Note: the PDK is modified. The flow below ran on IHP SG13G2 with a modified .lib file, in which the cells' delays, pin capacitances and power were randomly rescaled. The results are therefore not those of the original IHP SG13G2. The other PDK files (.lef, .gds, wire RC) are unchanged.

<file path="src/rtl/itrx_aib_phy_repair_ld.sv">
// itrx_aib_phy_repair_ld
// Serial loader for per-channel AIB repair records. It reads MAXCH records,
// channel 0 first, from a fuse/NVM shift interface into a shadow copy, then
// presents all channels on repair_info_nvm/repair_info_vld in one cycle so
// the downstream repair encoder never sees a partial load.
// Record (MSB first): vld, info[10:0] [, odd parity over the 12 record bits].
// Optional feature macro: ITRX_AIB_REPAIR_PARITY_EN (adds the parity bit,
// invalidates bad records and drives the sticky load_err flag).
module itrx_aib_phy_repair_ld #(
  parameter int unsigned MAXCH  = 32'd1,
  parameter int unsigned CLKDIV = 32'd4
) (
  input  logic                   clk,
  input  logic                   rst_n,
  input  logic                   load_start,
  output logic                   nvm_cs_n,
  output logic                   nvm_sclk,
  input  logic                   nvm_sdata,
  output logic [MAXCH-1:0][10:0] repair_info_nvm,
  output logic [MAXCH-1:0]       repair_info_vld,
  output logic                   load_busy,
  output logic                   load_done,
  output logic                   load_err
);

`ifdef ITRX_AIB_REPAIR_PARITY_EN
  localparam int unsigned RECW = 13;
`else
  localparam int unsigned RECW = 12;
`endif
  localparam int unsigned CHW  = (MAXCH > 1) ? $clog2(MAXCH) : 1;
  localparam int unsigned BITW = $clog2(RECW);

  localparam logic [CHW-1:0]  LAST_CH  = CHW'(MAXCH - 1);
  localparam logic [BITW-1:0] LAST_BIT = BITW'(RECW - 1);
  localparam logic [7:0]      DIV_LAST = 8'(CLKDIV - 1);

  typedef enum logic [2:0] {
    IDLE,
    SETUP,
    SHIFT,
    LATCH,
    DONE
  } state_t;

  state_t state;
  state_t state_nxt;

  logic [7:0]      div_cnt;
  logic [BITW-1:0] bit_cnt;
  logic [CHW-1:0]  ch_cnt;
  logic            sclk_q;
  logic [RECW-2:0] rec_sr;

  logic [MAXCH-1:0][10:0] shadow_info;
  logic [MAXCH-1:0]       shadow_vld;

  logic            phase_end;
  logic            start_ok;
  logic            sample_en;
  logic            fall_en;
  logic            rec_last;
  logic            load_last;
  logic [RECW-1:0] rec_full;
  logic            rec_vld;
  logic [10:0]     rec_info;
  logic            rec_ok;

  // Decode the divider phase and the bit/record/load boundaries.
  always_comb begin
    phase_end = (div_cnt == DIV_LAST);
    start_ok  = (state == IDLE) && load_start;
    sample_en = (state == SHIFT) && phase_end && !sclk_q;
    fall_en   = (state == SHIFT) && phase_end && sclk_q;
    rec_last  = (bit_cnt == LAST_BIT);
    load_last = rec_last && (ch_cnt == LAST_CH);
    rec_full  = {rec_sr, nvm_sdata};
    rec_vld   = rec_full[RECW-1];
    rec_info  = rec_full[RECW-2 -: 11];
`ifdef ITRX_AIB_REPAIR_PARITY_EN
    rec_ok    = ^rec_full;
`else
    rec_ok    = 1'b1;
`endif
  end

  // State register.
  always_ff @(posedge clk or negedge rst_n) begin
    // NOTE: sequential state uses non-blocking assignments so every flop
    // samples pre-edge values, independent of process evaluation order.
    if (!rst_n) state <= IDLE;
    else        state <= state_nxt;
  end

  // Next-state logic.
  always_comb begin
    // NOTE: default first so every path assigns state_nxt and no latch forms.
    state_nxt = state;
    case (state)
      IDLE:    if (load_start)           state_nxt = SETUP;
      SETUP:   if (phase_end)            state_nxt = SHIFT;
      SHIFT:   if (fall_en && load_last) state_nxt = LATCH;
      LATCH:                             state_nxt = DONE;
      DONE:                              state_nxt = IDLE;
      default:                           state_nxt = IDLE;
    endcase
  end

  // Interface outputs: chip select spans SETUP and SHIFT only.
  always_comb begin
    nvm_cs_n = !((state == SETUP) || (state == SHIFT));
    nvm_sclk = sclk_q;
  end

  // Shift-clock divider, sclk phase and bit/channel counters.
  always_ff @(posedge clk or negedge rst_n) begin
    if (!rst_n) begin
      div_cnt <= '0;
      sclk_q  <= 1'b0;
      bit_cnt <= '0;
      ch_cnt  <= '0;
    end else begin
      if ((state == SETUP) || (state == SHIFT))
        div_cnt <= phase_end ? 8'd0 : div_cnt + 8'd1;
      else
        div_cnt <= 8'd0;

      if (sample_en)    sclk_q <= 1'b1;
      else if (fall_en) sclk_q <= 1'b0;

      if (start_ok) begin
        bit_cnt <= '0;
        ch_cnt  <= '0;
      end else if (fall_en) begin
        if (rec_last) begin
          bit_cnt <= '0;
          // Wrap to 0 after the final channel so the count never passes MAXCH-1.
          ch_cnt  <= load_last ? '0 : ch_cnt + 1'b1;
        end else begin
          bit_cnt <= bit_cnt + 1'b1;
        end
      end
    end
  end

  // Capture serial data and commit each complete record to the shadow copy.
  always_ff @(posedge clk or negedge rst_n) begin
    // NOTE: the shadow store is reset on purpose: a reset mid-load must not
    // leave a stale record that a later partial load could expose.
    if (!rst_n) begin
      rec_sr      <= '0;
      shadow_info <= '0;
      shadow_vld  <= '0;
    end else if (sample_en) begin
      rec_sr <= {rec_sr[RECW-3:0], nvm_sdata};
      if (rec_last) begin
        shadow_vld[ch_cnt]  <= rec_ok & rec_vld;
        shadow_info[ch_cnt] <= rec_ok ? rec_info : 11'd0;
      end
    end
  end

  // Publish every channel together in the LATCH cycle.
  always_ff @(posedge clk or negedge rst_n) begin
    if (!rst_n) begin
      repair_info_nvm <= '0;
      repair_info_vld <= '0;
    end else if (state == LATCH) begin
      repair_info_nvm <= shadow_info;
      repair_info_vld <= shadow_vld;
    end
  end

  // Load handshake flags: busy from acceptance to LATCH, done sticky.
  always_ff @(posedge clk or negedge rst_n) begin
    if (!rst_n) begin
      load_busy <= 1'b0;
      load_done <= 1'b0;
    end else begin
      if (start_ok)             load_busy <= 1'b1;
      else if (state == LATCH)  load_busy <= 1'b0;

      if (start_ok)             load_done <= 1'b0;
      else if (state == DONE)   load_done <= 1'b1;
    end
  end

`ifdef ITRX_AIB_REPAIR_PARITY_EN
  // Sticky parity error, cleared by the next accepted load.
  always_ff @(posedge clk or negedge rst_n) begin
    if (!rst_n)                              load_err <= 1'b0;
    else if (start_ok)                       load_err <= 1'b0;
    else if (sample_en && rec_last && !rec_ok) load_err <= 1'b1;
  end
`else
  assign load_err = 1'b0;
`endif

endmodule

</file>
<file path="config.mk">
export PLATFORM = ihp-sg13g2
export DESIGN_NAME = itrx_aib_phy_repair_ld
export DESIGN_NICKNAME = d
export VERILOG_FILES = /design/src/rtl/itrx_aib_phy_repair_ld.sv
export SDC_FILE = /design/constraint.sdc
export NUM_CORES = 1
export LEC_CHECK = 0
export ABC_AREA = 1
export BUFFER_PORTS_ARGS = -buffer_cell sg13g2_buf_4
export CORE_MARGIN = 35
export CORE_UTILIZATION = 45
export DETAILED_ROUTE_END_ITERATION = 8
export GPL_TIMING_DRIVEN = 0
export LIB_FILES = /design/modified/sg13g2_stdcell_typ_1p20V_25C.lib
export PLACE_DENSITY = 0.68
export SYNTH_ARGS = -nofsm -noshare
export SYNTH_HDL_FRONTEND = slang
export SYNTH_SLANG_ARGS = --single-unit
export TNS_END_PERCENT = 5
</file>
<file path="constraint.sdc">
create_clock -name clk -period 1.34 [get_ports clk]
set_input_delay 0.134 -clock clk [delete_from_list [all_inputs] [get_ports clk]]
set_output_delay 0.134 -clock clk [all_outputs]
set_load 0.02 [all_outputs]
</file>
<file path="ihp-sg13g2_excerpts/config.mk">
# Some lines of ihp-sg13g2/config.mk
# The design's config.mk overrides what is set with ?=.
export DONT_USE_CELLS += \
sg13g2_lgcp_1 \
sg13g2_sighold \
sg13g2_slgcp_1 \
sg13g2_dfrbp_2
export MIN_ROUTING_LAYER    ?= Metal2
export MAX_ROUTING_LAYER    ?= Metal5
</file>
<file path="ihp-sg13g2_excerpts/tech.lef">
# Some lines of ihp-sg13g2/lef/sg13g2_tech.lef
LAYER Metal1
  TYPE ROUTING ;
  DIRECTION HORIZONTAL ;
  PITCH 0.42 ;
  WIDTH 0.16 ;
END Metal1
LAYER Metal2
  TYPE ROUTING ;
  DIRECTION VERTICAL ;
  PITCH 0.48 ;
  WIDTH 0.20 ;
END Metal2
LAYER Metal3
  TYPE ROUTING ;
  DIRECTION HORIZONTAL ;
  PITCH 0.42 ;
  WIDTH 0.20 ;
END Metal3
LAYER Metal4
  TYPE ROUTING ;
  DIRECTION VERTICAL ;
  PITCH 0.48 ;
  WIDTH 0.20 ;
END Metal4
LAYER Metal5
  TYPE ROUTING ;
  DIRECTION HORIZONTAL ;
  PITCH 0.42 ;
  WIDTH 0.20 ;
END Metal5
# Some lines of ihp-sg13g2/lef/sg13g2_stdcell.lef
SITE CoreSite
  CLASS CORE ;
  SIZE 0.48 BY 3.78 ;
END CoreSite
</file>
<file path="ihp-sg13g2_excerpts/setRC.tcl">
# Some lines of ihp-sg13g2/setRC.tcl
# kohm/um and pF/um, for estimates until the routed wires are extracted.
set_layer_rc -layer Metal2 -resistance 2.53519E-03 -capacitance 1.69121E-04
set_layer_rc -layer Metal3 -resistance 1.54329E-03 -capacitance 1.82832E-04
set_layer_rc -layer Metal4 -resistance 6.31424E-04 -capacitance 1.66454E-04
set_layer_rc -layer Metal5 -resistance 6.84051E-04 -capacitance 8.57431E-05
set_wire_rc -signal -resistance 2.07259E-03 -capacitance 1.73072E-04
set_wire_rc -clock -resistance 2.48603E-03 -capacitance 1.44812E-04
</file>
<file path="ihp-sg13g2_excerpts/modified/cells.lib">
/* Modified .lib (not the original IHP SG13G2 values) */
/* Excerpt of the modified library that the flow read. Cells: for some kinds of gate, the type with
   the most total area after synthesis of run 1. Some cells of the worst setup path after synthesis
   of run 1 are included. Some of that path's arcs have their delay table, with only the index
   points near the path's slews and loads. Where several tables fit an arc's edges, the slowest sets
   its delay; tables that set no delay on this path are left out. Further tables are examples, with
   their first few index points only. Everything else is left out. */
/* /design/modified/sg13g2_stdcell_typ_1p20V_25C.lib (modified) */
library (sg13g2_stdcell_typ_1p20V_25C) {
  delay_model : table_lookup;
  capacitive_load_unit (1,pf);
  leakage_power_unit : "1pW";
  time_unit : "1ns";
  voltage_unit : "1V";
  input_threshold_pct_fall : 50;
  input_threshold_pct_rise : 50;
  nom_voltage : 1.2;
  output_threshold_pct_fall : 50;
  output_threshold_pct_rise : 50;
  slew_lower_threshold_pct_fall : 20;
  slew_lower_threshold_pct_rise : 20;
  slew_upper_threshold_pct_fall : 80;
  slew_upper_threshold_pct_rise : 80;
  power_lut_template (POWER_7x7ds1) {
    variable_1 : input_transition_time;
    variable_2 : total_output_net_capacitance;
  }
  lu_table_template (TIMING_DELAY_7x7ds1) {
    variable_1 : input_net_transition;
    variable_2 : total_output_net_capacitance;
  }
  power_lut_template (passive_POWER_7x1ds1) {
    variable_1 : input_transition_time;
  }
  cell (sg13g2_a21oi_1) {
    area : 9.072;
    cell_leakage_power : 141.951;
    pin (Y) {
      direction : "output";
      function : "!((A1*A2)+B1)";
      timing () {
        related_pin : "A1";
        timing_sense : negative_unate;
        timing_type : combinational;
        cell_rise (TIMING_DELAY_7x7ds1) {
          index_1 ("0.0186, 0.0966, 0.174");
          index_2 ("0.001, 0.0234");
          values ( \
            "0.0478484, 0.182277", \
            "0.0741008, 0.215385", \
            "0.0884713, 0.243221" \
          );
        }
      }
      internal_power () {
        related_pin : "B1";
        rise_power (POWER_7x7ds1) {
          index_1 ("0.0186, 0.0966, 0.174");
          index_2 ("0.001, 0.0234, 0.039");
          values ( \
            "0.00392451, 0.00470753, 0.0046353", \
            "0.00382049, 0.00427202, 0.00435607", \
            "0.00408998, 0.00413805, 0.00424218" \
          );
        }
      }
    }
    pin (A1) {
      direction : "input";
      capacitance : 0.00210974;
      rise_capacitance : 0.00209014;
      fall_capacitance : 0.00212934;
    }
    pin (A2) {
      direction : "input";
      capacitance : 0.00213464;
      rise_capacitance : 0.00216707;
      fall_capacitance : 0.00210221;
    }
    pin (B1) {
      direction : "input";
      capacitance : 0.0020148;
      rise_capacitance : 0.00206416;
      fall_capacitance : 0.00196545;
    }
  }
  cell (sg13g2_buf_1) {
    area : 7.2576;
    cell_leakage_power : 176.507;
    pin (X) {
      direction : "output";
      function : "A";
    }
    pin (A) {
      direction : "input";
      capacitance : 0.00210495;
      rise_capacitance : 0.00213224;
      fall_capacitance : 0.00207767;
    }
  }
  cell (sg13g2_buf_2) {
    area : 9.072;
    pin (X) {
      direction : "output";
      function : "A";
      timing () {
        related_pin : "A";
        timing_sense : positive_unate;
        timing_type : combinational;
        cell_rise (TIMING_DELAY_7x7ds1) {
          index_1 ("0.0186, 0.0966, 0.174");
          index_2 ("0.001, 0.0468");
          values ( \
            "0.0751315, 0.169111", \
            "0.125301, 0.220729", \
            "0.157762, 0.255175" \
          );
        }
      }
    }
    pin (A) {
      direction : "input";
      capacitance : 0.00243591;
      rise_capacitance : 0.00247659;
      fall_capacitance : 0.00239523;
    }
  }
  cell (sg13g2_dfrbpq_1) {
    area : 48.9888;
    cell_leakage_power : 745.353;
    pin (Q) {
      direction : "output";
      function : "IQ";
      timing () {
        related_pin : "CLK";
        timing_sense : non_unate;
        timing_type : rising_edge;
        cell_rise (TIMING_DELAY_7x7ds1) {
          index_1 ("0.0186, 0.0966, 0.174");
          index_2 ("0.001, 0.0234");
          values ( \
            "0.178196, 0.252574", \
            "0.221027, 0.29606", \
            "0.250289, 0.325185" \
          );
        }
      }
    }
    pin (CLK) {
      direction : "input";
      capacitance : 0.00193878;
      rise_capacitance : 0.00207854;
      fall_capacitance : 0.00177571;
      internal_power () {
        rise_power (passive_POWER_7x1ds1) {
          index_1 ("0.0186, 0.0966");
          values ( \
            "0.015576, 0.0150313" \
          );
        }
      }
    }
    pin (D) {
      direction : "input";
      capacitance : 0.000993734;
      rise_capacitance : 0.000986671;
      fall_capacitance : 0.0010008;
    }
    pin (RESET_B) {
      direction : "input";
      capacitance : 0.00356066;
      rise_capacitance : 0.00356761;
      fall_capacitance : 0.00355487;
    }
    ff (IQ,IQN) {
      clear : "RESET_B'";
      clocked_on : "CLK";
      next_state : "D";
    }
  }
  cell (sg13g2_inv_1) {
    area : 5.4432;
    cell_leakage_power : 95.1348;
    pin (Y) {
      direction : "output";
      function : "!(A)";
    }
    pin (A) {
      direction : "input";
      capacitance : 0.00283878;
      rise_capacitance : 0.00289001;
      fall_capacitance : 0.00278755;
    }
  }
  cell (sg13g2_inv_2) {
    area : 7.2576;
    pin (Y) {
      direction : "output";
      function : "!(A)";
      timing () {
        related_pin : "A";
        timing_sense : negative_unate;
        timing_type : combinational;
        cell_fall (TIMING_DELAY_7x7ds1) {
          index_1 ("0.0186, 0.0966, 0.174");
          index_2 ("0.001, 0.0468");
          values ( \
            "0.0233588, 0.0967503", \
            "0.0461944, 0.158286", \
            "0.057999, 0.204106" \
          );
        }
      }
    }
    pin (A) {
      direction : "input";
      capacitance : 0.00561813;
      rise_capacitance : 0.00571864;
      fall_capacitance : 0.00551762;
    }
  }
  cell (sg13g2_mux2_1) {
    area : 18.144;
    cell_leakage_power : 253.729;
    pin (X) {
      direction : "output";
      function : "(!S*A0)+(S*A1)";
      timing () {
        related_pin : "A0";
        timing_sense : positive_unate;
        timing_type : combinational;
        cell_rise (TIMING_DELAY_7x7ds1) {
          index_1 ("0.0186, 0.0966, 0.174");
          index_2 ("0.001, 0.0234, 0.039");
          values ( \
            "0.128308, 0.243, 0.315092", \
            "0.185985, 0.301217, 0.373466", \
            "0.225233, 0.341916, 0.414397" \
          );
        }
      }
    }
    pin (A0) {
      direction : "input";
      capacitance : 0.00222444;
      rise_capacitance : 0.00225841;
      fall_capacitance : 0.00219046;
    }
    pin (A1) {
      direction : "input";
      capacitance : 0.00230769;
      rise_capacitance : 0.00234152;
      fall_capacitance : 0.00227386;
    }
    pin (S) {
      direction : "input";
      capacitance : 0.00404025;
      rise_capacitance : 0.00407727;
      fall_capacitance : 0.00400322;
    }
  }
  cell (sg13g2_nand2_1) {
    area : 7.2576;
    cell_leakage_power : 94.2449;
    pin (Y) {
      direction : "output";
      function : "!(A*B)";
    }
    pin (A) {
      direction : "input";
      capacitance : 0.00285707;
      rise_capacitance : 0.00289836;
      fall_capacitance : 0.00281578;
    }
    pin (B) {
      direction : "input";
      capacitance : 0.00294834;
      rise_capacitance : 0.00306507;
      fall_capacitance : 0.0028316;
    }
  }
  cell (sg13g2_nand2_2) {
    area : 10.8864;
    pin (Y) {
      direction : "output";
      function : "!(A*B)";
      timing () {
        related_pin : "A";
        timing_sense : negative_unate;
        timing_type : combinational;
        cell_fall (TIMING_DELAY_7x7ds1) {
          index_1 ("0.0966, 0.174");
          index_2 ("0.001, 0.0468");
          values ( \
            "0.0593703, 0.20726", \
            "0.0737605, 0.251128" \
          );
        }
      }
    }
    pin (A) {
      direction : "input";
      capacitance : 0.0055357;
      rise_capacitance : 0.00562738;
      fall_capacitance : 0.00544404;
    }
    pin (B) {
      direction : "input";
      capacitance : 0.005656;
      rise_capacitance : 0.00589279;
      fall_capacitance : 0.00541921;
    }
  }
  cell (sg13g2_nor2_1) {
    area : 7.2576;
    cell_leakage_power : 110.288;
    pin (Y) {
      direction : "output";
      function : "!(A+B)";
      internal_power () {
        related_pin : "B";
        rise_power (POWER_7x7ds1) {
          index_1 ("0.0186, 0.0966");
          index_2 ("0.001, 0.0234");
          values ( \
            "0.00307025, 0.00364451", \
            "0.0029556, 0.00329636" \
          );
        }
      }
    }
    pin (A) {
      direction : "input";
      capacitance : 0.00246295;
      rise_capacitance : 0.00243987;
      fall_capacitance : 0.00248604;
    }
    pin (B) {
      direction : "input";
      capacitance : 0.00236444;
      rise_capacitance : 0.00242414;
      fall_capacitance : 0.00230473;
    }
  }
  cell (sg13g2_nor3_2) {
    area : 16.3296;
    pin (Y) {
      direction : "output";
      function : "!(A+B+C)";
      timing () {
        related_pin : "C";
        timing_sense : negative_unate;
        timing_type : combinational;
        cell_rise (TIMING_DELAY_7x7ds1) {
          index_1 ("0.0186, 0.0966");
          index_2 ("0.001, 0.0468");
          values ( \
            "0.0722247, 0.395501", \
            "0.108463, 0.441229" \
          );
        }
      }
    }
    pin (A) {
      direction : "input";
      capacitance : 0.00466535;
      rise_capacitance : 0.00461207;
      fall_capacitance : 0.00471863;
    }
    pin (B) {
      direction : "input";
      capacitance : 0.00465896;
      rise_capacitance : 0.00465762;
      fall_capacitance : 0.00466029;
    }
    pin (C) {
      direction : "input";
      capacitance : 0.0045132;
      rise_capacitance : 0.00465195;
      fall_capacitance : 0.00437444;
    }
  }
  cell (sg13g2_o21ai_1) {
    area : 9.072;
    cell_leakage_power : 230.485;
    pin (Y) {
      direction : "output";
      function : "!((A1+A2)*B1)";
      timing () {
        related_pin : "B1";
        timing_sense : negative_unate;
        timing_type : combinational;
        when : "(!A1 * A2)";
        cell_rise (TIMING_DELAY_7x7ds1) {
          index_1 ("0.0186, 0.0966");
          index_2 ("0.001, 0.0234, 0.039");
          values ( \
            "0.0364337, 0.14437, 0.21705", \
            "0.0694889, 0.204686, 0.278947" \
          );
        }
      }
    }
    pin (A1) {
      direction : "input";
      capacitance : 0.00249495;
      rise_capacitance : 0.00256349;
      fall_capacitance : 0.0024264;
    }
    pin (A2) {
      direction : "input";
      capacitance : 0.00247204;
      rise_capacitance : 0.00261038;
      fall_capacitance : 0.00233371;
    }
    pin (B1) {
      direction : "input";
      capacitance : 0.00237513;
      rise_capacitance : 0.00244172;
      fall_capacitance : 0.00230853;
    }
  }
  cell (sg13g2_or2_1) {
    area : 9.072;
    cell_leakage_power : 116.044;
    pin (X) {
      direction : "output";
      function : "(A+B)";
      timing () {
        related_pin : "A";
        timing_sense : positive_unate;
        timing_type : combinational;
        cell_rise (TIMING_DELAY_7x7ds1) {
          index_1 ("0.0186, 0.0966");
          index_2 ("0.001, 0.0234, 0.039");
          values ( \
            "0.057494, 0.124788, 0.169089", \
            "0.095401, 0.163229, 0.207584" \
          );
        }
      }
    }
    pin (A) {
      direction : "input";
      capacitance : 0.00222187;
      rise_capacitance : 0.00221337;
      fall_capacitance : 0.00223037;
    }
    pin (B) {
      direction : "input";
      capacitance : 0.00206741;
      rise_capacitance : 0.00211406;
      fall_capacitance : 0.00202074;
    }
  }
  cell (sg13g2_tielo) {
    area : 7.2576;
    cell_leakage_power : 53.7986;
    pin (L_LO) {
      direction : "output";
      function : "0";
    }
  }
  cell (sg13g2_xnor2_1) {
    area : 14.5152;
    cell_leakage_power : 299.941;
    pin (Y) {
      direction : "output";
      function : "!(A^B)";
      timing () {
        related_pin : "A";
        timing_sense : non_unate;
        timing_type : combinational;
        cell_rise (TIMING_DELAY_7x7ds1) {
          index_1 ("0.0186, 0.0966");
          index_2 ("0.001, 0.0234, 0.039");
          values ( \
            "0.0679951, 0.233019, 0.345434", \
            "0.102422, 0.273229, 0.386099" \
          );
        }
      }
    }
    pin (A) {
      direction : "input";
      capacitance : 0.00432878;
      rise_capacitance : 0.00435433;
      fall_capacitance : 0.00430322;
    }
    pin (B) {
      direction : "input";
      capacitance : 0.003918;
      rise_capacitance : 0.0039344;
      fall_capacitance : 0.0039016;
    }
  }
}
</file>
(results with the modified .lib)
# Use of the excerpt's cells after synthesis of run 1

Instances and area:

| cell            | count | area (um2) |
|---|---|---|
| dfrbpq_1        | 54    | 2,645.4 |
| a21oi_1         | 33    | 299.4 |
| nor2_1          | 31    | 225.0 |
| mux2_1          | 11    | 199.6 |
| inv_1           | 35    | 190.5 |
| nand2_1         | 21    | 152.4 |
| o21ai_1         | 12    | 108.9 |
| buf_1           | 6     | 43.5 |
| xnor2_1         | 2     | 29.0 |
| nor3_2          | 1     | 16.3 |
| nand2_2         | 1     | 10.9 |
| buf_2           | 1     | 9.1 |
| or2_1           | 1     | 9.1 |
| inv_2           | 1     | 7.3 |
| tielo           | 1     | 7.3 |
| other types (7) | 16    | 157.8 |
| total           | 227   | 4,111.4 |

# Slew, load and delay along the worst setup path after synthesis of run 1

Ideal clock, no wire load.

Path kind: register to register
Clock arrival at the launching flip-flop: 0.0000 ns

Arcs:

| cell     | timing arc | edge in and out | input transition (ns) | fanout | load (pF) | cell delay (ns) |
|---|---|---|---|---|---|---|
| dfrbpq_1 | CLK to Q   | rise to rise    | 0.0000                | 3      | 0.0112    | 0.2018 |
| inv_2    | A to Y     | rise to fall    | 0.0642                | 3      | 0.0100    | 0.0556 |
| nor3_2   | C to Y     | fall to rise    | 0.0394                | 5      | 0.0121    | 0.1606 |
| nor2b_2  | B_N to Y   | rise to rise    | 0.1781                | 3      | 0.0124    | 0.2759 |
| nand2_2  | A to Y     | rise to fall    | 0.1255                | 5      | 0.0132    | 0.1072 |
| nor2b_2  | A to Y     | fall to rise    | 0.0832                | 6      | 0.0143    | 0.1418 |
| buf_2    | A to X     | rise to rise    | 0.1340                | 10     | 0.0246    | 0.1906 |
| nand2_1  | A to Y     | rise to fall    | 0.0858                | 1      | 0.0023    | 0.0686 |
| o21ai_1  | B1 to Y    | fall to rise    | 0.0474                | 1      | 0.0010    | 0.0486 |

Data arrival time: 1.2507 ns
Data required time: 1.1875 ns
Setup slack: -0.0632 ns

(results with the modified .lib)
==> impl_summary.log, run 1 <==
[metrics] clock tree buffer depth: 2
[metrics] start-to-end type of the worst setup path: reg2reg
[metrics] ANT cells: 0
[metrics] max-fanout violation count: 0
[metrics] cell type with the largest total area after synthesis: sg13g2_dfrbpq_1
[metrics] smallest hold slack: 0.0678 ns
[metrics] hold endpoint: rec_sr[0]$_DFFE_PN0P_
[metrics] ratio of final minimum period to clock period: 1.12
[metrics] number of clock sinks seen by CTS: 54
[metrics] PwrDens: 1140 mW/mm2
[metrics] count of unresolved DRC violations after routing: 0
[metrics] sequential element share of the synthesized area: 0.643
[metrics] startpoint of the lowest-slack hold path: nvm_sdata
[metrics] clock tree root driver cell: sg13g2_buf_4
[metrics] number of maximum-capacitance constraint violations: 0
[metrics] count of cell types in the netlist: 22
[metrics] clock transition at the register clock pins on the worst setup and hold paths after CTS: 0.06 ns
[metrics] finished layout cell area: 0.00499 mm2
[metrics] number of endpoints failing setup at the final stage: 32
[metrics] VDD IR-drop max: 8.56 mV
[metrics] instance count along the most critical hold path: 3
[metrics] number of instances in the synthesized netlist: 227
[metrics] depth of the most critical reg-to-reg path: 8
[metrics] vias after detailed routing: 1653
[metrics] routability cong.: 0.479
[metrics] tapcells inserted: 0
[metrics] mean post-synth cell area: 18.1 um2
[metrics] slew margin rel.: 0.886
[metrics] count of yosys warnings during synthesis: 1
[metrics] H-Tree Depth: 3
[metrics] mean number of vias per cell: 5.74
[metrics] final worst slack: -0.157 ns
[metrics] area of the die: 0.0274 mm2
[metrics] share of the synthesized area in the top cell type: 0.643
[metrics] aggregate routed wire length: 6660 um
[metrics] Row Count: 24
[metrics] effective utilization at floorplan: 0.474
[metrics] final hold vios: 0
[metrics] Routed Antenna Nets: 0
[metrics] number of buffers created by CTS: 9
[metrics] Critical Path End Type: flip-flop
[metrics] TritonCTS clock tree: done
[metrics] worst reg2reg startpoint: state[2]$_DFFE_PN0P_
[metrics] actual transition at the worst max-transition pin: 0.287 ns
[metrics] r2r endpoint: shadow_info[2]$_DFFE_PN0P_
[metrics] standby leakage power: 275 nW
[metrics] largest fanout on the critical path: 8
[metrics] placed standard-cell area: 0.00451 mm2
[metrics] Detailed Place HPWL: 4680 um
[metrics] combined area of all synthesized cells: 0.00411 mm2
[metrics] initial antenna violation count: 0
[metrics] Final Critical Period: 1.50 ns
[metrics] failing checks: setup timing
[metrics] via count of the first global-routing pass: 1675
[metrics] width of the die: 166 um
[metrics] Post-CTS Hold Buffers: 0
[metrics] P&R area growth vs syn: 21.4%
[metrics] share of layout cells above drive strength 1: 0.257
[metrics] Synth Register Bits: 54
[metrics] total routing usage reported by global routing: 0.0344
[metrics] insertion delay to the later sink of the worst-skew pair: 0.31 ns
[metrics] DRT Pass-1 Iters: 4
[metrics] wire per inst: 23.1 um
[metrics] HP Class: in2reg
[metrics] setup clock skew after layout: 0.00643 ns
[metrics] number of top-level pins: 21
[metrics] outcome: finished with violations
[metrics] count of buffers inserted at the top-level ports: 19
[metrics] Net count, final: 292
[metrics] Worst Setup Start Kind: flip-flop
[metrics] violation count after the first detailed-routing iteration: 49
[metrics] remaining global-route overflow: 0
[metrics] data required time at the worst endpoint: 1.50 ns
[metrics] post-layout instance count excluding filler cells: 288
[metrics] height of the die: 166 um
[metrics] RSZ-0062 raised after global routing: yes
[metrics] pin count of the biggest net entering global routing: 9
[metrics] area of the core: 0.00867 mm2
[metrics] Worst R2R Setup Slack: -0.16 ns
[metrics] max-slew violations: 0
[metrics] Arrival @ worst endpoint: 1.66 ns
[metrics] global-route wire length before repair: 10600 um
[metrics] net count after synthesis: 231
[metrics] fin util: 0.576
[metrics] total instance count after detailed placement: 260
[metrics] cell types with the largest area share after synthesis: sg13g2_dfrbpq_1, sg13g2_a21oi_1, sg13g2_nor2_1, sg13g2_mux2_1, sg13g2_inv_1
[metrics] maximum clock frequency: 668 MHz
[worst max-delay path by stage]
stage,from,end,slack [ns],cells past startpoint
after floorplan,state[1]$_DFFE_PN0P_,shadow_info[10]$_DFFE_PN0P_,-0.05,8
after global placement,state[1]$_DFFE_PN0P_,shadow_info[9]$_DFFE_PN0P_,-0.34,7
after detailed placement,state[1]$_DFFE_PN0P_,shadow_info[10]$_DFFE_PN0P_,-0.62,9
after CTS,state[1]$_DFFE_PN0P_,shadow_info[10]$_DFFE_PN0P_,-0.15,9
after global routing,state[1]$_DFFE_PN0P_,shadow_info[10]$_DFFE_PN0P_,-0.27,9
final,state[2]$_DFFE_PN0P_,shadow_info[2]$_DFFE_PN0P_,-0.16,8
[cells in the mapped netlist]
library cell / n
sg13g2_nor3_1: 5
sg13g2_nor2b_2: 2
sg13g2_o21ai_1: 12
sg13g2_dfrbpq_1: 54
sg13g2_a22oi_1: 1
sg13g2_nor2_1: 31
sg13g2_inv_1: 35
sg13g2_a21o_1: 1
sg13g2_nand2_1: 21
sg13g2_nand2b_1: 1
sg13g2_buf_2: 1
sg13g2_nor2b_1: 1
sg13g2_inv_2: 1
sg13g2_mux2_1: 11
sg13g2_tielo: 1
sg13g2_nand2_2: 1
sg13g2_xnor2_1: 2
sg13g2_a21oi_1: 33
sg13g2_or2_1: 1
sg13g2_nor3_2: 1
sg13g2_nand3_1: 5
sg13g2_buf_1: 6
[state kept, by name, summed over array words and instances (netlist names)]
signal           count
load_busy            1
load_done            1
repair_info_vld      1
bit_cnt              4
div_cnt              8
state                3
shadow_info         11
rec_sr              11
shadow_vld           1
ch_cnt               1
nvm_sclk             1
repair_info_nvm     11
[report_power, final]
group,switching [W],internal [W],total (W)
registers,0.0000980,0.00358,0.00368
clock network,0.000270,0.000532,0.000802
logic,0.000428,0.000773,0.00120
total,0.000796,0.00489,0.00568
[kinds of logic (layout without fill, tap and decap cells)]
| family | after synthesis | after routing | synth area share |
|---|---|---|---|
| AND/OR/NAND/NOR | 69 | 69 | 0.133 |
| flip-flops | 54 | 54 | 0.643 |
| XOR/XNOR | 2 | 2 | 0.00706 |
| AO/OA/AOI/OAI | 47 | 47 | 0.105 |
| other | 1 | 1 | 0.00177 |
| buffers and inverters | 43 | 104 | 0.0609 |
| multiplexers | 11 | 11 | 0.0485 |
[cell usage in the layout (no fill, tap or decap), types with 11 or more instances in the layout]
cell / count
sg13g2_dfrbpq_1: 46
sg13g2_buf_1: 29
sg13g2_a21oi_1: 31
sg13g2_buf_4: 30
sg13g2_o21ai_1: 12
sg13g2_inv_1: 30
sg13g2_mux2_1: 11
sg13g2_nor2_1: 24
sg13g2_nand2_1: 14
[repair_timing]
item,CTS,global route
setup buffers,17,3
gates resized for setup,34,17
pin swaps,5,6
setup endpoints to repair,42,43
[per-layer routing]
layer	track usage	up-vias	wire [um]
Metal4	0	0	167
Metal5	0	-	0
Metal2	0.0878	737	3470
Metal3	0.0536	27	3030
Metal1	-	889	-
[final cells by class]
| type | instances | area (um2) |
|---|---|---|
| Clock buffer | 11 | 145 |
| Timing Repair Buffer | 50 | 597 |
| Fill cell | 465 | 3670 |
| Buffer | 7 | 94.3 |
| Multi-Input combinational cell | 129 | 1280 |
| Sequential cell | 54 | 2660 |
| Tie cell | 1 | 7.26 |
| Inverter | 36 | 210 |
[critical path, cell delays in order, from the launching register on]
cell and delay (ns):
sg13g2_dfrbpq_2 0.25, sg13g2_nor3_2 0.19, sg13g2_nor2b_2 0.25, sg13g2_nand2_2 0.09, sg13g2_nor2b_2 0.18, sg13g2_buf_8 0.17, sg13g2_buf_16 0.10, sg13g2_nor2_1 0.05
sg13g2_a21oi_1 0.07
[metrics by stage]
stage	power, W	setup TNS, ns	setup slack (ns)
after floorplan	0.00427	-0.440	-0.0499
after global placement	0.00469	-6.25	-0.338
after detailed placement	0.00472	-10.72	-0.619
after CTS	0.00562	-2.77	-0.146
after global routing	0.00585	-7.05	-0.274
final	0.00568	-3.01	-0.157
Note: power is estimated with default switching activity, not from simulation.
==> run 2, diff against run 1 <==
- CELL_PAD_IN_SITES_DETAIL_PLACEMENT: not set -> 1
- CELL_PAD_IN_SITES_GLOBAL_PLACEMENT: not set -> 1
- CORE_UTILIZATION: 45 -> 40
- PLACE_DENSITY: 0.68 -> not set
- PLACE_DENSITY_LB_ADDON: not set -> 0.1
(results with the modified .lib)
==> run 2 against run 1 <==
The flow still finishes with violations (setup timing). Via count decreased by 0.85%. Sequential share of layout area decreased by 1.2 points. Maximum frequency increased by 0.84%. Clock power increased by 1%. Critical path type unchanged. Largest power group unchanged.
==> impl_summary.log, run 2 (same netlist as run 1, synthesis figures left out) <==
[metrics] insertion delay to the later sink of the worst-skew pair: 0.32 ns (about the same)
[metrics] number of top-level pins: 21 (unchanged)
[metrics] DRT Pass-1 Iters: 4 (unchanged)
[metrics] area of the core: 0.00995 mm2 (+15%)
[metrics] Routed Antenna Nets: 0 (unchanged)
[metrics] VDD IR-drop max: 10.0 mV (+17%)
[metrics] max-slew violations: 0 (unchanged)
[metrics] data required time at the worst endpoint: 1.51 ns (about the same)
[metrics] largest registers: rec_sr: 11 flops, repair_info_nvm: 11 flops, shadow_info: 11 flops
[metrics] start-to-end type of the worst setup path: reg2reg
[metrics] library cell contributing the largest single delay on the critical path: sg13g2_dfrbpq_2
[metrics] HP Class: in2reg
[metrics] start point of the critical path: state[1]$_DFFE_PN0P_
[metrics] Worst Setup Start Kind: flip-flop
[metrics] total routing usage reported by global routing: 0.0347 (+0.000307)
[metrics] finished layout cell area: 0.00509 mm2 (+2.0%)
[metrics] r2r endpoint: shadow_info[10]$_DFFE_PN0P_
[metrics] Combinational Power Share: 0.206 (-0.005)
[metrics] Final Critical Period: 1.48 ns (-0.0125 ns)
[metrics] vias after detailed routing: 1639 (-0.85%)
[metrics] number of endpoints failing setup at the final stage: 26 (-19%)
[metrics] smallest hold slack: 0.153 ns (+0.0852 ns)
[metrics] sequential fraction of design power: 0.650 (+0.002)
[metrics] number of buffers created by CTS: 9 (unchanged)
[metrics] area of the die: 0.0294 mm2 (+7.1%)
[metrics] P&R area growth vs syn: 23.8%
[metrics] Arrival @ worst endpoint: 1.66 ns (about the same)
[metrics] Power Internal: 0.00483 W (-1.3%)
[metrics] actual transition at the worst max-transition pin: 0.255 ns (-0.0318 ns)
[metrics] violation count after the first detailed-routing iteration: 67 (+37%)
[metrics] cells along the critical path: inv_4, nor3_2, nor2b_2, nand2_2, nor2b_2, buf_8, buf_16, nand2_2, o21ai_1
[metrics] startpoint of the lowest-slack hold path: load_start
[metrics] mean number of vias per cell: 5.56 (-3.2%)
[metrics] worst reg2reg startpoint: state[1]$_DFFE_PN0P_
[metrics] pin count of the biggest net entering global routing: 9 (unchanged)
[metrics] clock tree buffer depth: 2 (unchanged)
[metrics] part of the power in the clock network: 0.144 (+0.003)
[metrics] aggregate routed wire length: 7370 um (+11%)
[metrics] fin util: 0.511 (-0.0645)
[metrics] TritonCTS clock tree: done
[metrics] setup clock skew after layout: 0.00752 ns (+0.00109 ns)
[metrics] standby leakage power: 321 nW (+16%)
[metrics] global-route wire length before repair: 11200 um (+6.2%)
[metrics] number of maximum-capacitance constraint violations: 0 (unchanged)
[metrics] tapcells inserted: 0 (unchanged)
[metrics] final worst slack: -0.145 ns (+0.0125 ns)
[metrics] maximum clock frequency: 674 MHz (+0.84%)
[metrics] depth of the critical timing path with buffers and inverters included: 9 (+1)
[metrics] Filler cells: 658 (+42%)
[metrics] count of buffers inserted at the top-level ports: 19 (unchanged)
[metrics] switching power: 0.000829 W (+4.2%)
[metrics] routability cong.: 0.490 (+2.4%)
[metrics] H-Tree Depth: 3 (unchanged)
[metrics] count of unresolved DRC violations after routing: 0 (unchanged)
[metrics] Worst R2R Setup Slack: -0.14 ns (about the same)
[metrics] via count of the first global-routing pass: 1818 (+8.5%)
[metrics] effective utilization at floorplan: 0.413 (-0.0614)
[metrics] depth of the most critical reg-to-reg path: 9 (+1)
[metrics] slew margin rel.: 0.898 (+0.0127)
[metrics] post-layout instance count excluding filler cells: 295 (+2.4%)
[metrics] ANT cells: 0 (unchanged)
[metrics] slowest cell delay on critical path: 0.26 ns (about the same)
[metrics] width of the die: 171 um (+3.5%)
[metrics] clock tree root driver cell: sg13g2_buf_4
[metrics] Critical Path End Type: flip-flop
[metrics] switching share of total power: 0.147 (+0.00661)
[metrics] wire per inst: 25.0 um (+8.0%)
[metrics] most used cells in the layout excluding fill and tap cells: sg13g2_dfrbpq_1, sg13g2_buf_1, sg13g2_inv_1, sg13g2_buf_4, sg13g2_a21oi_1
[metrics] Detailed Place HPWL: 5090 um (+8.8%)
[metrics] outcome: finished with violations
[metrics] clock transition at the register clock pins on the worst setup and hold paths after CTS: 0.06 ns (about the same)
[metrics] number of clock sinks seen by CTS: 54 (unchanged)
[metrics] total instance count after detailed placement: 260 (unchanged)
[metrics] failing checks: setup timing
[metrics] remaining global-route overflow: 0 (unchanged)
[metrics] max-fanout violation count: 0 (unchanged)
[metrics] height of the die: 171 um (+3.5%)
[metrics] ratio of final minimum period to clock period: 1.11 (-0.00932)
[metrics] final hold vios: 0 (unchanged)
[metrics] PwrDens: 1110 mW/mm2 (-2.5%)
[metrics] family with the most delay on the worst path: simple AND/OR/NAND/NOR gates
[metrics] largest fanout on the critical path: 8 (unchanged)
[metrics] RSZ-0062 raised after global routing: yes
[metrics] placed standard-cell area: 0.00451 mm2 (unchanged)
[metrics] most common cell after layout, fill and taps aside: sg13g2_dfrbpq_1
[metrics] number of buffers and inverters on the critical path: 3 (+1)
[metrics] Critical path destination: shadow_info[10]$_DFFE_PN0P_
[metrics] Net count, final: 299 (+2.4%)
[metrics] initial antenna violation count: 0 (unchanged)
[metrics] share of layout cells above drive strength 1: 0.305 (+0.0481)
[metrics] Row Count: 26 (+8.3%)
## run 2: cell count changes in the layout (fill, tap and decap cells not counted), sizes merged
cell         delta
buf             +6
dlygate4sd3     +1
## run 2: area by class of cell
| class | instances | area, um2 | share of cell area |
|---|---|---|---|
| buffer | 5 | 56.2 | 0.0110 |
| clock buffer | 11 | 145 | 0.0285 |
| inverter | 36 | 212 | 0.0417 |
| multi-input combinational | 129 | 1360 | 0.266 |
| sequential | 54 | 2650 | 0.521 |
| tie | 1 | 7.26 | 0.00143 |
| timing repair buffer | 59 | 662 | 0.130 |
## run 2: worst reg2reg max path, stage delays in order, from the launching register on
cell and delay, ns:
sg13g2_dfrbpq_2 0.26, sg13g2_inv_4 0.05, sg13g2_nor3_2 0.16, sg13g2_nor2b_2 0.25, sg13g2_nand2_2 0.10, sg13g2_nor2b_2 0.16
sg13g2_buf_8 0.16, sg13g2_buf_16 0.11, sg13g2_nand2_2 0.05, sg13g2_o21ai_1 0.05
## run 2: how the worst min path moves through the flow
stage | slack, ns | endpoint | depth (start not counted)
3_3_place_gp | 0.29 | ch_cnt$_DFFE_PN0P_ | 2
6_report | 0.15 | load_done$_DFFE_PN0P_ | 4
4_1_cts | 0.01 | shadow_info[0]$_DFFE_PN0P_ | 3
3_5_place_dp | 0.30 | bit_cnt[1]$_DFFE_PN0P_ | 2
2_1_floorplan | 0.24 | bit_cnt[0]$_DFFE_PN0P_ | 0
5_1_grt | 0.14 | bit_cnt[0]$_DFFE_PN0P_ | 4
## run 2: timing repair
| item | 4_1_cts | 5_1_grt |
|---|---|---|
| endpoints found under the setup margin | 44 | 36 |
| pin swaps | 7 | 6 |
| setup buffers | 19 | 7 |
| hold buffers | 0 | 1 |
| resized for setup | 48 | 16 |
| hold endpoints to repair | 0 | 1 |
## run 2: metal layers
| metal | global-route usage | up-vias | routed length (um) |
|---|---|---|---|
| Metal5 | 0 | - | 0 |
| Metal4 | 0 | 0 | 60 |
| Metal3 | 0.0611 | 6 | 3480 |
| Metal2 | 0.0796 | 730 | 3830 |
| Metal1 | - | 903 | - |
## run 2: power by group through the flow
stage                     Clock (W)  Combinational [W]  Sequential (W)
after floorplan                   0           0.000513         0.00375
after global placement            0            0.00101         0.00371
after detailed placement          0            0.00104         0.00371
after CTS                  0.000844            0.00111         0.00367
after global routing       0.000895            0.00127         0.00369
final                      0.000814            0.00117         0.00367
## run 2: metrics by stage
step / TNS, ns / power (W) / setup slack, ns
floorplan: -0.440 / 0.00427 / -0.0499
global placement: -8.98 / 0.00471 / -0.466
detailed placement: -12.68 / 0.00475 / -0.709
CTS: -2.78 / 0.00563 / -0.149
global route: -6.92 / 0.00586 / -0.306
finish: -2.61 / 0.00566 / -0.145
